$ cat src/rtl/prog_loader_mem_if.sv
// Shared types and the bundle of fetch and loader-stream signals between the CPU/loader side and prog_loader_mem.
// The package lives here so the interface and the memory agree on the address and data layouts.
package prog_loader_pkg;
   typedef struct packed {
      logic [0:0] mode;
      logic [3:0] addr;
   } virt_addr_t;

   typedef struct packed {
      virt_addr_t virt_addr;
   } addr_t;

   typedef struct packed {
      logic [3:0] opcode;
      logic [3:0] imm;
   } data_t;
endpackage

interface prog_loader_mem_if #(parameter int NBANKS = 2);
   import prog_loader_pkg::*;

   addr_t             addr;
   data_t             data;
   logic              ld_valid;
   logic [7:0]        ld_byte;
   logic              ld_ready;
   logic              ld_abort;
   logic              busy;
   logic              done;
   logic              error;
   logic [NBANKS-1:0] bank_valid;

   modport master (
      output addr, ld_valid, ld_byte, ld_abort,
      input  data, ld_ready, busy, done, error, bank_valid
   );

   modport slave (
      input  addr, ld_valid, ld_byte, ld_abort,
      output data, ld_ready, busy, done, error, bank_valid
   );
endinterface

$ cat src/rtl/prog_loader_mem.sv
// Banked instruction memory with an asynchronous fetch port.
// A byte-stream loader stages an image, verifies its checksum and commits it atomically into one bank.
module prog_loader_mem
   import prog_loader_pkg::*;
#(
   parameter int         NBANKS    = 2,
   parameter logic [7:0] FILL_WORD = 8'h00
) (
   input logic               clock,
   input logic               reset,
   prog_loader_mem_if.slave  bus
);

   localparam int BW = (NBANKS > 1) ? $clog2(NBANKS) : 1;

   typedef enum logic [2:0] {IDLE, LEN, DATA, CHK, COMMIT} state_t;

   state_t            state;
   logic              ld_ready_r;
   logic              busy_r;
   logic              done_r;
   logic              error_r;
   logic [NBANKS-1:0] bank_valid_r;
   logic [7:0]        sum;
   logic [BW-1:0]     bank_r;
   logic [3:0]        start_r;
   logic [3:0]        cnt;
   logic [3:0]        idx;
   logic [15:0]       stage_mask;
   data_t             stage [16];
   data_t             mem [NBANKS][16];

   logic xfer;
   logic abort_now;
   logic hdr_bad;
   logic [7:0] sum_next;

   assign xfer      = bus.ld_valid && ld_ready_r;
   assign abort_now = bus.ld_abort && (state != COMMIT);
   assign hdr_bad   = (bus.ld_byte[6:4] != 3'b000) || ({7'd0, bus.ld_byte[7]} >= 8'(NBANKS));
   assign sum_next  = sum + bus.ld_byte;

   assign bus.ld_ready   = ld_ready_r;
   assign bus.busy       = busy_r;
   assign bus.done       = done_r;
   assign bus.error      = error_r;
   assign bus.bank_valid = bank_valid_r;
   assign bus.data       = bank_valid_r[bus.addr.virt_addr.mode]
                           ? mem[bus.addr.virt_addr.mode][bus.addr.virt_addr.addr]
                           : data_t'(FILL_WORD);

   // Loader control: one byte per transfer; abort wins over a transfer except during the commit cycle.
   always_ff @(posedge clock) begin
      if (reset) begin
         state        <= IDLE;
         ld_ready_r   <= 1'b1;
         busy_r       <= 1'b0;
         done_r       <= 1'b0;
         error_r      <= 1'b0;
         bank_valid_r <= '0;
         sum          <= 8'h00;
      end else begin
         done_r <= 1'b0;
         if (abort_now) begin
            state      <= IDLE;
            busy_r     <= 1'b0;
            ld_ready_r <= 1'b1;
         end else begin
            case (state)
               IDLE: begin
                  if (xfer) begin
                     if (hdr_bad) begin
                        error_r <= 1'b1;
                     end else begin
                        bank_r  <= BW'(bus.ld_byte[7]);
                        start_r <= bus.ld_byte[3:0];
                        sum     <= bus.ld_byte;
                        error_r <= 1'b0;
                        busy_r  <= 1'b1;
                        state   <= LEN;
                     end
                  end
               end
               LEN: begin
                  if (xfer) begin
                     sum <= sum_next;
                     if (bus.ld_byte[7:4] != 4'h0) begin
                        error_r <= 1'b1;
                        busy_r  <= 1'b0;
                        state   <= IDLE;
                     end else begin
                        cnt   <= bus.ld_byte[3:0];
                        idx   <= 4'h0;
                        state <= DATA;
                     end
                  end
               end
               DATA: begin
                  if (xfer) begin
                     sum <= sum_next;
                     idx <= idx + 4'h1;
                     if (idx == cnt) state <= CHK;
                  end
               end
               CHK: begin
                  if (xfer) begin
                     sum <= sum_next;
                     if (sum_next == 8'h00) begin
                        state      <= COMMIT;
                        ld_ready_r <= 1'b0;
                     end else begin
                        error_r <= 1'b1;
                        busy_r  <= 1'b0;
                        state   <= IDLE;
                     end
                  end
               end
               COMMIT: begin
                  bank_valid_r[bank_r] <= 1'b1;
                  done_r     <= 1'b1;
                  busy_r     <= 1'b0;
                  ld_ready_r <= 1'b1;
                  state      <= IDLE;
               end
               default: state <= IDLE;
            endcase
         end
      end
   end

   // Staging buffer and bank storage carry no reset; unmasked words keep whatever they held.
   always_ff @(posedge clock) begin
      if (!reset) begin
         if (!abort_now && xfer && state == LEN) begin
            stage_mask <= '0;
         end
         if (!abort_now && xfer && state == DATA) begin
            stage[start_r + idx]      <= data_t'(bus.ld_byte);
            stage_mask[start_r + idx] <= 1'b1;
         end
         if (state == COMMIT) begin
            for (int i = 0; i < 16; i++) begin
               if (stage_mask[i]) mem[bank_r][i] <= stage[i];
            end
         end
      end
   end

endmodule

$ cat src/flat_wrapper.sv
// flat-port wrapper written by rule: the top's interface ports become plain ports
module prog_loader_mem_flat import prog_loader_pkg::*;
#(
   parameter int         NBANKS    = 2,
   parameter logic [7:0] FILL_WORD = 8'h00
)
  (clock, reset, bus_addr, bus_ld_valid, bus_ld_byte, bus_ld_abort, bus_data, bus_ld_ready, bus_busy, bus_done, bus_error, bus_bank_valid);
  prog_loader_mem_if #(.NBANKS(NBANKS)) bus_i ();
  input logic clock;
  input logic reset;
  input wire logic [$bits(bus_i.addr)-1:0] bus_addr;
  input wire logic [$bits(bus_i.ld_valid)-1:0] bus_ld_valid;
  input wire logic [$bits(bus_i.ld_byte)-1:0] bus_ld_byte;
  input wire logic [$bits(bus_i.ld_abort)-1:0] bus_ld_abort;
  output wire logic [$bits(bus_i.data)-1:0] bus_data;
  output wire logic [$bits(bus_i.ld_ready)-1:0] bus_ld_ready;
  output wire logic [$bits(bus_i.busy)-1:0] bus_busy;
  output wire logic [$bits(bus_i.done)-1:0] bus_done;
  output wire logic [$bits(bus_i.error)-1:0] bus_error;
  output wire logic [$bits(bus_i.bank_valid)-1:0] bus_bank_valid;
  assign bus_i.addr = bus_addr;
  assign bus_i.ld_valid = bus_ld_valid;
  assign bus_i.ld_byte = bus_ld_byte;
  assign bus_i.ld_abort = bus_ld_abort;
  assign bus_data = bus_i.data;
  assign bus_ld_ready = bus_i.ld_ready;
  assign bus_busy = bus_i.busy;
  assign bus_done = bus_i.done;
  assign bus_error = bus_i.error;
  assign bus_bank_valid = bus_i.bank_valid;
  prog_loader_mem #(.NBANKS(NBANKS), .FILL_WORD(FILL_WORD)) u_core (.clock(clock), .reset(reset), .bus(bus_i));
endmodule
$ cat config.mk
export PLATFORM = ihp-sg13g2
export DESIGN_NAME = prog_loader_mem_flat
export DESIGN_NICKNAME = d
export VERILOG_FILES = /design/src/rtl/prog_loader_mem_if.sv /design/src/rtl/prog_loader_mem.sv /design/src/flat_wrapper.sv
export SDC_FILE = /design/constraint.sdc
export NUM_CORES = 1
export LEC_CHECK = 0
export BUFFER_PORTS_ARGS = -buffer_cell sg13g2_buf_2
export CORE_MARGIN = 20
export CORE_UTILIZATION = 50
export DETAILED_ROUTE_END_ITERATION = 16
export MAX_ROUTING_LAYER = Metal4
export PLACE_DENSITY = 0.66
export SYNTH_ARGS = -nofsm -noshare
export SYNTH_HDL_FRONTEND = slang
export SYNTH_SLANG_ARGS = --single-unit
$ cat constraint.sdc
create_clock -name clock -period 6.7 [get_ports clock]
set_clock_uncertainty 0.15 [all_clocks]
set_input_delay 1.675 -clock clock [delete_from_list [all_inputs] [get_ports clock]]
set_output_delay 1.675 -clock clock [all_outputs]
set_load 0.01 [all_outputs]
## Word level (Yosys, flattened, before mapping)

Memory sizes are Yosys's and may differ from the RTL's.
Index checks and enable logic that the tools add are counted.

| cells by class | value |
|---|---|
| order comparisons | 6 |
| reductions and logical operators | 28 |
| equal/unequal tests | 17 |
| add/sub/neg operators | 3 |
| muxes and demuxes | 115 |
| bitwise operators | 7 |

Operators with widths:

| operator | number |
|---|---|
| two-way mux 1 bit | 86 |
| two-way mux 16 bit | 3 |
| two-way mux 8 bit | 6 |
| binary-select mux 8 bit (select 4 bit) | 1 |
| two-way mux 3 bit | 7 |
| inequality test 2 x 1 -> 1 bit, second input constant | 8 |
| bitwise OR 16 bit | 1 |
| case mux 8 bit (2 select lines) | 1 |
| AND reduction 5 bit | 3 |
| AND reduction 7 bit | 2 |
| two-way mux 4 bit | 3 |
| case mux 3 bit (4 select lines) | 1 |
| AND reduction 6 bit | 2 |
| adder 8 bit | 1 |
| zero test 8 bit | 1 |
| case mux 4 bit (2 select lines) | 1 |
| nonzero test 4 bit | 2 |
| logical AND 1 bit | 7 |
| equality test 3 x 2 -> 1 bit, second input constant | 2 |
| inequality test 2 bit, second input constant | 3 |
| nonzero test 2 bit | 3 |
| nonzero test 3 bit | 2 |
| >= comparator 5 bit, second input constant | 1 |
| < comparator 4 x 5 -> 1 bit, second input constant | 1 |
| 24 further kinds | 28 |

| storage, ports and cells | value |
|---|---|
| bits in registers | 46 |
| logic and storage cells | 190 |
| output and inout port bits | 14 |
| memories | 2 |
| input port bits | 17 |
| memory bits (writable) | 384 |

Memories:

| name | depth | bits a word | read ports | clocked after memory_dff | write ports | RTL line | source |
|---|---|---|---|---|---|---|---|
| u_core.mem | 2 | 128 | 1 | 0 | 1 | prog_loader_mem.sv:31 | `data_t mem [NBANKS][16];` |
| u_core.stage | 16 | 8 | 16 | 0 | 1 | prog_loader_mem.sv:30 | `data_t stage [16];` |

## Logic depth before layout (Yosys ltp)

Gate-level depths: netlist of run 1.

| logic depth | value |
|---|---|
| word-level depth | 9 |
| depth in mapped cells | 12 |
| gate-level depth less buffers | 8 |

## Worst setup path after synthesis of run 1

OpenSTA, ideal clock, no wires.

| timing path | value |
|---|---|
| path kind | input -> output |
| start | in bus_addr[0] |
| end | out bus_data[5] |
| required time | 4.875 ns |
| arrival | 2.731 ns |
| buffers on the path | 2 |
| cell stages on the path | 5 |
| slack | 2.144 ns |
| cells stage by stage | buf_1 -> buf_1 -> mux4_1 -> nand2b_1 -> a21oi_1 |

| on the way | value |
|---|---|
| longest elaborated chain between the ends | 5 |

Ends and longest elaborated chain:

| item | RTL line | source |
|---|---|---|
| from (decl) | flat_wrapper.sv:11 | `input wire logic [$bits(bus_i.addr)-1:0] bus_addr;` |
| inverter 4 -> 5 bit (not written as such) | prog_loader_mem.sv:49 | `? mem[bus.addr.virt_addr.mode][bus.addr.virt_addr.addr]` |
| binary-select mux 8 bit (select 4 bit) | prog_loader_mem.sv:49 |  |
| two-way mux 8 bit (not written as such) (2 in series) | prog_loader_mem.sv:49 |  |
| two-way mux 8 bit | prog_loader_mem.sv:49 |  |
| to (decl) | flat_wrapper.sv:15 | `output wire logic [$bits(bus_i.data)-1:0] bus_data;` |

Every way passes these cells. The select of a mux whose other input is x is not followed.

## Worst setup path in the final report of run 1

| timing path | value |
|---|---|
| start | in bus_addr[1] |
| end | out bus_data[6] |

Same word-level chain as after synthesis.

==> impl_metrics.yaml, run 1 <==
cells_and_area:
  drive_gt1_share_pct: 5.831
  finalNonFillerCells: 1835
  fin_nets: 1851
  diodes: 0
  syn_to_final_growth_pct: 14.72
power_and_ir_drop:
  ir_drop_mv: 4.438
  p_leak_nw: 2110
  total_power_mw: 5.684
  pwr-share-clk_pct: 35.7
  p_switching_uw: 820.3
  swShare_pct: 14.43
  p_int_mw: 4.862
  combPwrFrac_pct: 2.9
  p_per_area_nw_per_um2: 138.5
  power_frac_seq_pct: 61.4
min_path:
  holdPathEnd: "u_core.stage[10][2]"
  hold_class: "flip-flop to flip-flop"
  min_delay_path_depth: 2
  hold_path.startpoint: "u_core.stage[10][2]"
floorplan:
  die_h_um: 307.5
  core_um2: 70620
  tapcell.inserted: 0
  row_count: 70
  pin_count: 31
  die_area_um2: 94530
  start_util_pct: 50.65
  fp.dieW_um: 307.5
clock_tree:
  cts_root_buf: "buf_8"
  htree_levels: 3
  cts_sinks: 430
  cts_made_buffers: 63
  postCtsSetupRepairBufs: 0
  clkTransAtPathRegs_ps: 30
  hold_buffers: 0
  clock_tree.buffer_depth: 3
  cts_resized: 0
  worstSkewPairLatency_ps: 350
  cts_tree: "done"
yosys:
  avgSynthCellArea_um2: 26.03
  ys_seq_elements: 430
  netlist_area_um2: 35770
  syn_inst: 1374
  ys_seq_area_share_pct: 58.90
  synth-warning-count: 1
  ys_types: 35
critical_path:
  path_class: "input port to primary output"
  path_max_fanout: 8
  reg2reg_slack_ps: 4440
  cp-end-kind: "primary output"
  timing.rr.end: "u_core.mem[1][68]"
  rr_startpoint: "u_core.state[1]"
  rr_worst_depth: 8
  start_kind: "input port"
  cp.required_ps: 4880
  arrival_ps: 3400
drt:
  drt_pass1_iterations: 4
  drtAntennaViolNets: 0
  vias: 11071
  drt-total-wl_um: 65130
  dr_wl_metal4_um: 988
  dr_wl_metal3_um: 30970
  wl_per_cell_um: 35.49
  drt_iter0_markers: 488
  via_per_inst: 6.033
  drt-metal2-wl_um: 33170
  drcViolationCount: 0
placement:
  hpwl_um: 50290
  gp_congestion: 0.6001
  portBuffers: 30
  dp.cells: 1769
timing:
  min_period_ps: 5221
  hold_viol_final: 0
  post-route-period-util_pct: 77.93
  clock.fmax_mhz: 191.5
  tightestPinTransition_ps: 693.5
  rsz0062_at_grt: "no"
  maxSlewHeadroom_pct: 72.34
  drv_fanout: 0
  setup_tns_ps: 0
  finalMaxSlewViolations: 0
  setup_violations: 0
grt:
  grt-ovfl-total: 0
  grt_max_degree: 9
  antenna_found_initial: 0
  grt_pass1_vias: 11917
  grt_util_all_layers_pct: 12.47
  grt_pass1_wl_um: 95330
job:
  cap_viol_max_count: 0
run_status:
  status: "finished, final reports clean"
worst max-delay path: stages:
cell     delay, ps
buf_2          170
buf_1          250
buf_1          380
mux4_1         340
mux4_1         260
nand2_1         70
a21oi_1        110
buf_2          130
placed cells by master (no fill, tap or decap), types with 5 or more instances in the layout:
master    instances
a22oi_1          10
nand2b_1         25
buf_2            30
buf_8             9
o21ai_1          32
nand3_1           5
nor2_1           33
inv_1            10
nor3_1           20
a21o_1           18
buf_16           56
nand2_2           5
xor2_1           10
dfrbpq_1        430
nor2b_1           6
xnor2_1           8
and2_1           10
tiehi           430
or2_1             5
buf_1            81
mux4_1           80
a21oi_1          25
mux2_1          399
nand2_1          75
per-stage QoR:
| step | instance area (um2) | util [%] | setup WS (ps) | hold slack (ps) |
|---|---|---|---|---|
| 6_report | 41030 | 58.10 | 1479 | 150.5 |
| 5_1_grt | 41030 | 58.10 | 1375 | 175.5 |
| 4_1_cts | 41030 | 58.10 | 1471 | 151.6 |
| 3_5_place_dp | 38270 | 54.20 | 1472 | 144.0 |
| 3_3_place_gp | 38270 | 54.20 | 1494 | 136.2 |
| 2_1_floorplan | 38880 | - | 2144 | 121.8 |
per-layer routing:
| layer | track usage, % | share of wire (%) |
|---|---|---|
| Metal2 | 21.13 | 51 |
| Metal3 | 15.47 | 48 |
| Metal4 | 0.01813 | 1.5 |
| Metal5 | - | 0 |
worst max path at each step:
| stage | startpoint | to | slack, ps | cells after the start |
|---|---|---|---|---|
| global route | bus_addr[1] | bus_data[3] | 1370 | 8 |
| floorplan | bus_addr[0] | bus_data[5] | 2140 | 5 |
| global placement | bus_addr[1] | bus_data[1] | 1490 | 8 |
| detailed placement | bus_addr[1] | bus_data[3] | 1470 | 8 |
| finish | bus_addr[1] | bus_data[6] | 1480 | 8 |
| CTS | bus_addr[1] | bus_data[3] | 1470 | 8 |
synthesized netlist by cell type:
| cell | count | area share (%) |
|---|---|---|
| tiehi | 1 | 0.020 |
| or3_1 | 2 | 0.071 |
| a21oi_1 | 25 | 0.63 |
| buf_4 | 38 | 1.5 |
| nand4_1 | 3 | 0.091 |
| and4_1 | 1 | 0.041 |
| nor4_1 | 1 | 0.030 |
| nor2_1 | 33 | 0.67 |
| nor2b_1 | 6 | 0.15 |
| nand2b_2 | 1 | 0.041 |
| xnor2_1 | 8 | 0.32 |
| buf_2 | 42 | 1.1 |
| nand2_1 | 75 | 1.5 |
| mux4_1 | 80 | 8.5 |
| xor2_1 | 10 | 0.41 |
| a22oi_1 | 10 | 0.30 |
| a21oi_2 | 2 | 0.081 |
| a221oi_1 | 4 | 0.16 |
| inv_1 | 10 | 0.15 |
| buf_1 | 61 | 1.2 |
| and2_1 | 10 | 0.25 |
| nor2_2 | 3 | 0.091 |
| and3_1 | 1 | 0.036 |
| nand2_2 | 5 | 0.15 |
| nand3_1 | 5 | 0.13 |
| or4_1 | 2 | 0.081 |
| nand3b_1 | 2 | 0.071 |
| o21ai_1 | 32 | 0.81 |
| mux2_1 | 399 | 20 |
| a21o_1 | 18 | 0.64 |
| or2_1 | 5 | 0.13 |
| nand2b_1 | 25 | 0.63 |
| buf_8 | 4 | 0.26 |
| dfrbpq_1 | 430 | 59 |
| nor3_1 | 20 | 0.51 |
layout make-up:
type	count	area, um2
inverter	10	54.43
tie	430	3121
fill	3436	29590
timing repair buffer	111	860.0
clock buffer	65	2752
sequential	430	21070
multi-input combinational	788	13170
clock inverter	1	7.258
cell families (layout without fill, tap and decap cells):
family	count (synthesis)	count (layout)	synth area share (%)
compound gates	91	91	2.632
xor+xnor	18	18	0.7305
buf+inv	155	187	4.261
flops	430	430	58.90
mux	479	479	28.76
other cells	1	430	0.02029
simple gates	200	200	4.697
flip-flops by register name (all words and copies together), names as in the netlist:
register	count
u_core.sum	8
u_core.mem	256
u_core.bus.done	1
u_core.cnt	4
u_core.idx	4
u_core.bus.error	1
u_core.stage	128
u_core.stage_mask	16
u_core.bus.ld_ready	1
u_core.bus.bank_valid	2
u_core.bus.busy	1
u_core.state	3
u_core.start_r	4
u_core.bank_r	1
power by group through the flow:
stage          clock, mW  sequential (mW)  combinational (mW)
2_1_floorplan          0             3.52               0.137
3_3_place_gp           0             3.52               0.156
3_5_place_dp           0             3.52               0.158
4_1_cts             2.04             3.49               0.158
5_1_grt             2.13             3.49               0.177
6_report            2.03             3.49               0.162
Power figures use the tool's default switching activity.
==> run 2, diff against run 1 <==
- PLACE_DENSITY: 0.66 -> 0.68
- clock period: 6.7 -> 4.2 ns (I/O delays scaled with it)
==> impl_metrics.yaml, run 2 (synthesis gave the netlist of run 1 again) <==
run_status:
  status: "finished, final reports clean"
grt:
  grt_util_all_layers_pct: 11.56
  grt_pass1_wl_um: 89760
  antenna_found_initial: 0
  grt_pass1_vias: 12000
  grt-ovfl-total: 0
  grt_max_degree: 9
timing:
  hold_viol_final: 0
  min_period_ps: 3642
  rsz0062_at_grt: "no"
  post-route-period-util_pct: 86.72
  tightestPinTransition_ps: 665.0
  clock.fmax_mhz: 274.6
  maxSlewHeadroom_pct: 73.48
  drv_fanout: 0
  finalWorstSetupSlack_ps: 557.8
  setup_violations: 0
  setup_tns_ps: 0
  finalMaxSlewViolations: 0
placement:
  place_ws_ps: 574.4
  dp.cells: 1775
  portBuffers: 30
  gp_congestion: 0.5987
  hpwl_um: 45360
  placed_area_um2: 38330
power_and_ir_drop:
  ir_drop_mv: 3.454
  p_leak_nw: 2111
  p_per_area_nw_per_um2: 220.4
cells_and_area:
  regMostFlops: "u_core.mem"
  drive_gt1_share_pct: 6.138
  diodes: 0
  final_util_pct: 58.18
  syn_to_final_growth_pct: 14.87
  largest_register_ff_count: 256
  reg_top3: "u_core.mem: 256 flops, u_core.stage: 128 flops, u_core.stage_mask: 16 flops"
  finalNonFillerCells: 1841
  final_cell_mix: "dfrbpq_1 (430), tiehi (430), mux2_1 (399)"
  final_area_um2: 41090
  fillers: 3392
  fin_nets: 1857
floorplan:
  start_util_pct: 50.65
  core_um2: 70620
  pin_count: 31
  tapcell.inserted: 0
  die_h_um: 307.5
  row_count: 70
  fp.dieW_um: 307.5
  die_area_um2: 94530
drt:
  drt_pass1_iterations: 6
  drtAntennaViolNets: 0
  drt_iter0_markers: 452
  via_per_inst: 5.943
  drcViolationCount: 0
  drt-total-wl_um: 59750
  vias: 10941
  wl_per_cell_um: 32.46
critical_path:
  path_max_fanout: 8
  path_delay_family: "buffers and inverters"
  cp-end-kind: "primary output"
  critPathBufInv: 4
  arrival_ps: 2440
  cp_common_cell: "buf_2"
  cpPeakStageDelay_ps: 310
  cp.required_ps: 3000
  crit_path_cell_trace: "buf_2, buf_2, buf_1, mux4_1, mux4_1, nand2b_1, a21oi_1, buf_2"
  path_class: "input port to primary output"
  start_kind: "input port"
  cpMaxStageDelayCell: "mux4_1"
clock_tree:
  clock_tree.buffer_depth: 3
  clkTransAtPathRegs_ps: 30
  worstSkewPairLatency_ps: 350
  cts_root_buf: "buf_8"
  htree_levels: 3
  cts_resized: 0
  cts_made_buffers: 63
  postCtsSetupRepairBufs: 0
  hold_buffers: 0
  cts_tree: "done"
  cts_sinks: 430
job:
  cap_viol_max_count: 0
min_path:
  hold_class: "flip-flop to flip-flop"
==> run 2: changes by cell type in the layout (fill, tap and decap cells not counted), sizes merged <==
cell	before	now
buf	176	182
==> run 2: final cells by class <==
cell class	instances	area [um2]	area share, %
Clock buffer	65	2752	6.699
Clock inverter	1	7.258	0.01766
Inverter	10	54.43	0.1325
Multi-Input combinational cell	788	13170	32.06
Sequential cell	430	21070	51.27
Tie cell	430	3121	7.596
Timing Repair Buffer	117	914.5	2.226
==> run 2: path summary, 6_finish.rpt <==
check	slack [ps]	to	startpoint	cells after the start
setup / recovery	560	bus_data[4]	bus_addr[1]	8
hold / removal	150	u_core.stage_mask[8]	u_core.stage_mask[8]	2
setup reg to reg	1950	u_core.stage[14][6]	u_core.state[1]	7
hold reg to reg	150	u_core.stage_mask[8]	u_core.stage_mask[8]	2
==> run 2: worst register-to-register path: stages, from the launching register on <==
cell and delay, ps:
dfrbpq_1 220, buf_1 160, nor2b_1 240, and4_1 280, o21ai_1 180, nor2_1 520, buf_1 210, mux2_1 160
==> run 2: metal layers <==
metal | track usage [%] | routed length [um] | vias up
Metal1 | - | - | 5838
Metal2 | 18.73 | 29510 | 4949
Metal3 | 15.00 | 29210 | 154
Metal4 | 0.04080 | 1036 | 0
Metal5 | - | 0 | -
==> run 2: stage by stage <==
step	hold WS (ps)	power [mW]
after floorplan	121.8	5.829
after global placement	132.1	5.862
after detailed placement	140.8	5.866
after CTS	148.9	9.082
after global routing	172.1	9.251
final	147.8	9.056
==> run 2: where the power goes <==
part           switching, mW  internal [mW]  total (mW)
sequential           0.00918           5.56        5.57
combinational          0.140          0.114       0.255
clock                   1.15           2.08        3.23
==> run 3, diff against run 2 <==
- ABC_AREA: default -> 1
==> impl_metrics.yaml, run 3 <==
timing:
  setup_violations: 0
  rsz0062_at_grt: "no"
  hold_slack_ps: 135.5
  post-route-period-util_pct: 91.86
  min_period_ps: 3858
  tightestPinTransition_ps: 787.0
  hold_viol_final: 0
  finalWorstSetupSlack_ps: 342.0
  setup_tns_ps: 0
  drv_fanout: 0
  clock.fmax_mhz: 259.2
  maxSlewHeadroom_pct: 68.61
  finalMaxSlewViolations: 0
clock_tree:
  cts_resized: 0
  hold_buffers: 0
  cts_root_buf: "buf_8"
  cts_sinks: 430
  clock_tree.buffer_depth: 3
  cts_tree: "done"
  clkTransAtPathRegs_ps: 30
  htree_levels: 3
  postCtsSetupRepairBufs: 0
  cts_made_buffers: 63
  worstSkewPairLatency_ps: 350
critical_path:
  cp-end-kind: "primary output"
  cp.required_ps: 3000
  path_max_fanout: 8
  arrival_ps: 2660
  rr_startpoint: "u_core.state[0]"
  start_kind: "input port"
  cpPeakStageDelay_ps: 210
  cpMaxStageDelayCell: "inv_1"
  cp_common_cell: "buf_2"
  crit_start: "bus_addr[4]"
  path_class: "input port to primary output"
  crit_path_cell_trace: "buf_2, inv_1, buf_2, buf_1, buf_1, a21o_1, a21oi_1, o21ai_1, nand3_1, a21oi_1, nor2_1, nor2_1, buf_2"
grt:
  grt_max_degree: 9
  grt_util_all_layers_pct: 13.27
  antenna_found_initial: 0
  grt_pass1_wl_um: 110300
  grt-ovfl-total: 0
  grt_pass1_vias: 16234
cells_and_area:
  reg_top3: "u_core.mem: 256 flops, u_core.stage: 128 flops, u_core.stage_mask: 16 flops"
  regMostFlops: "u_core.mem"
  fin_nets: 2829
  largest_register_ff_count: 256
  layout_commonest_cell: "nand2_1"
  syn_to_final_growth_pct: 14.96
  drive_gt1_share_pct: 4.977
  diodes: 0
  final_cell_mix: "nand2_1 (509), o21ai_1 (505), dfrbpq_1 (430), tiehi (430), inv_1 (227)"
yosys:
  synth_top_cell_area_share_pct: 57.14
  ys_types: 31
  syn_inst: 2271
  avgSynthCellArea_um2: 16.23
  ys_seq_area_share_pct: 57.14
  synth-warning-count: 1
  synth.most_common_cell: "nand2_1"
  synth_ff_type: "dfrbpq_1"
  synth_common_cells: "nand2_1 (509), o21ai_1 (505), dfrbpq_1 (430)"
  ys_seq_elements: 430
  netlist_area_um2: 36860
  ys_top_cells_by_area: "dfrbpq_1 (57%), o21ai_1 (12%), nand2_1 (10%)"
  yosys.area.top_type: "dfrbpq_1"
placement:
  gp_congestion: 0.5956
  place_ws_ps: 372.5
  portBuffers: 30
  hpwl_um: 56040
power_and_ir_drop:
  total_power_mw: 9.249
  p_leak_nw: 2100
  ir_drop_mv: 3.769
  p_per_area_nw_per_um2: 218.2
job:
  cap_viol_max_count: 0
drt:
  drt-total-wl_um: 71760
  drt_iter0_markers: 751
  drcViolationCount: 0
  drtAntennaViolNets: 0
  via_per_inst: 5.680
  vias: 15978
  wl_per_cell_um: 25.51
  drt_pass1_iterations: 5
floorplan:
  row_count: 71
  tapcell.inserted: 0
  start_util_pct: 50.65
  die_h_um: 311.5
  fp.dieW_um: 311.5
  pin_count: 31
  core_um2: 72780
  die_area_um2: 97050
min_path:
  hold_path.startpoint: "u_core.stage[7][7]"
  hold_class: "flip-flop to flip-flop"
run_status:
  status: "finished, final reports clean"
==> run 3: final cells by class <==
cell class | count | area (um2)
clock buffers | 65 | 2752
clock inverters | 1 | 7.258
fillers | 3875 | 30410
inverters | 231 | 1265
multi-input cells | 1423 | 12390
flip-flops and latches | 430 | 21070
tie cells | 430 | 3121
repair buffers | 233 | 1774
==> run 3: worst paths after layout <==
kind	to	slack (ps)	depth (start not counted)
setup reg to reg	u_core.mem[0][37]	1850	10
hold / removal	u_core.stage[7][7]	140	2
setup / recovery	bus_data[3]	340	13
hold reg to reg	u_core.stage[7][7]	140	2
==> run 3: layer usage <==
metal	part of all wire, %	routed length, um	track usage, %
Metal5	0	0	-
Metal2	52	37560	23.92
Metal4	3.7	2622	0.1223
Metal3	44	31580	15.26
==> run 3: cells by family (layout without fill, tap and decap cells) <==
kind of cell	Yosys count	after routing	synth area share, %
other cells	1	430	0.01969
flops	430	430	57.14
simple gates	674	674	14.17
compound gates	726	726	18.54
buf+inv	417	530	9.219
xor+xnor	23	23	0.9056
==> run 3: metrics by stage <==
| step | instances | utilization [%] | cell area, um2 |
|---|---|---|---|
| 2_1_floorplan | 2700 | - | 39980 |
| 3_3_place_gp | 2747 | 54.43 | 39620 |
| 3_5_place_dp | 2747 | 54.43 | 39620 |
| 4_1_cts | 2813 | 58.23 | 42380 |
| 5_1_grt | 2813 | 58.23 | 42380 |
| 6_report | 2813 | 58.23 | 42380 |
==> run 3: worst max-delay path, delay by kind of cell <==
kind,cells,cell delay [ps]
buffers and inverters,6,950
AO/OA/AOI/OAI,4,350
AND/OR/NAND/NOR,3,320
==> run 3: power by group <==
part           internal [mW]  switching, mW
clock network           2.08           1.16
logic                  0.102          0.266
registers               5.61         0.0279
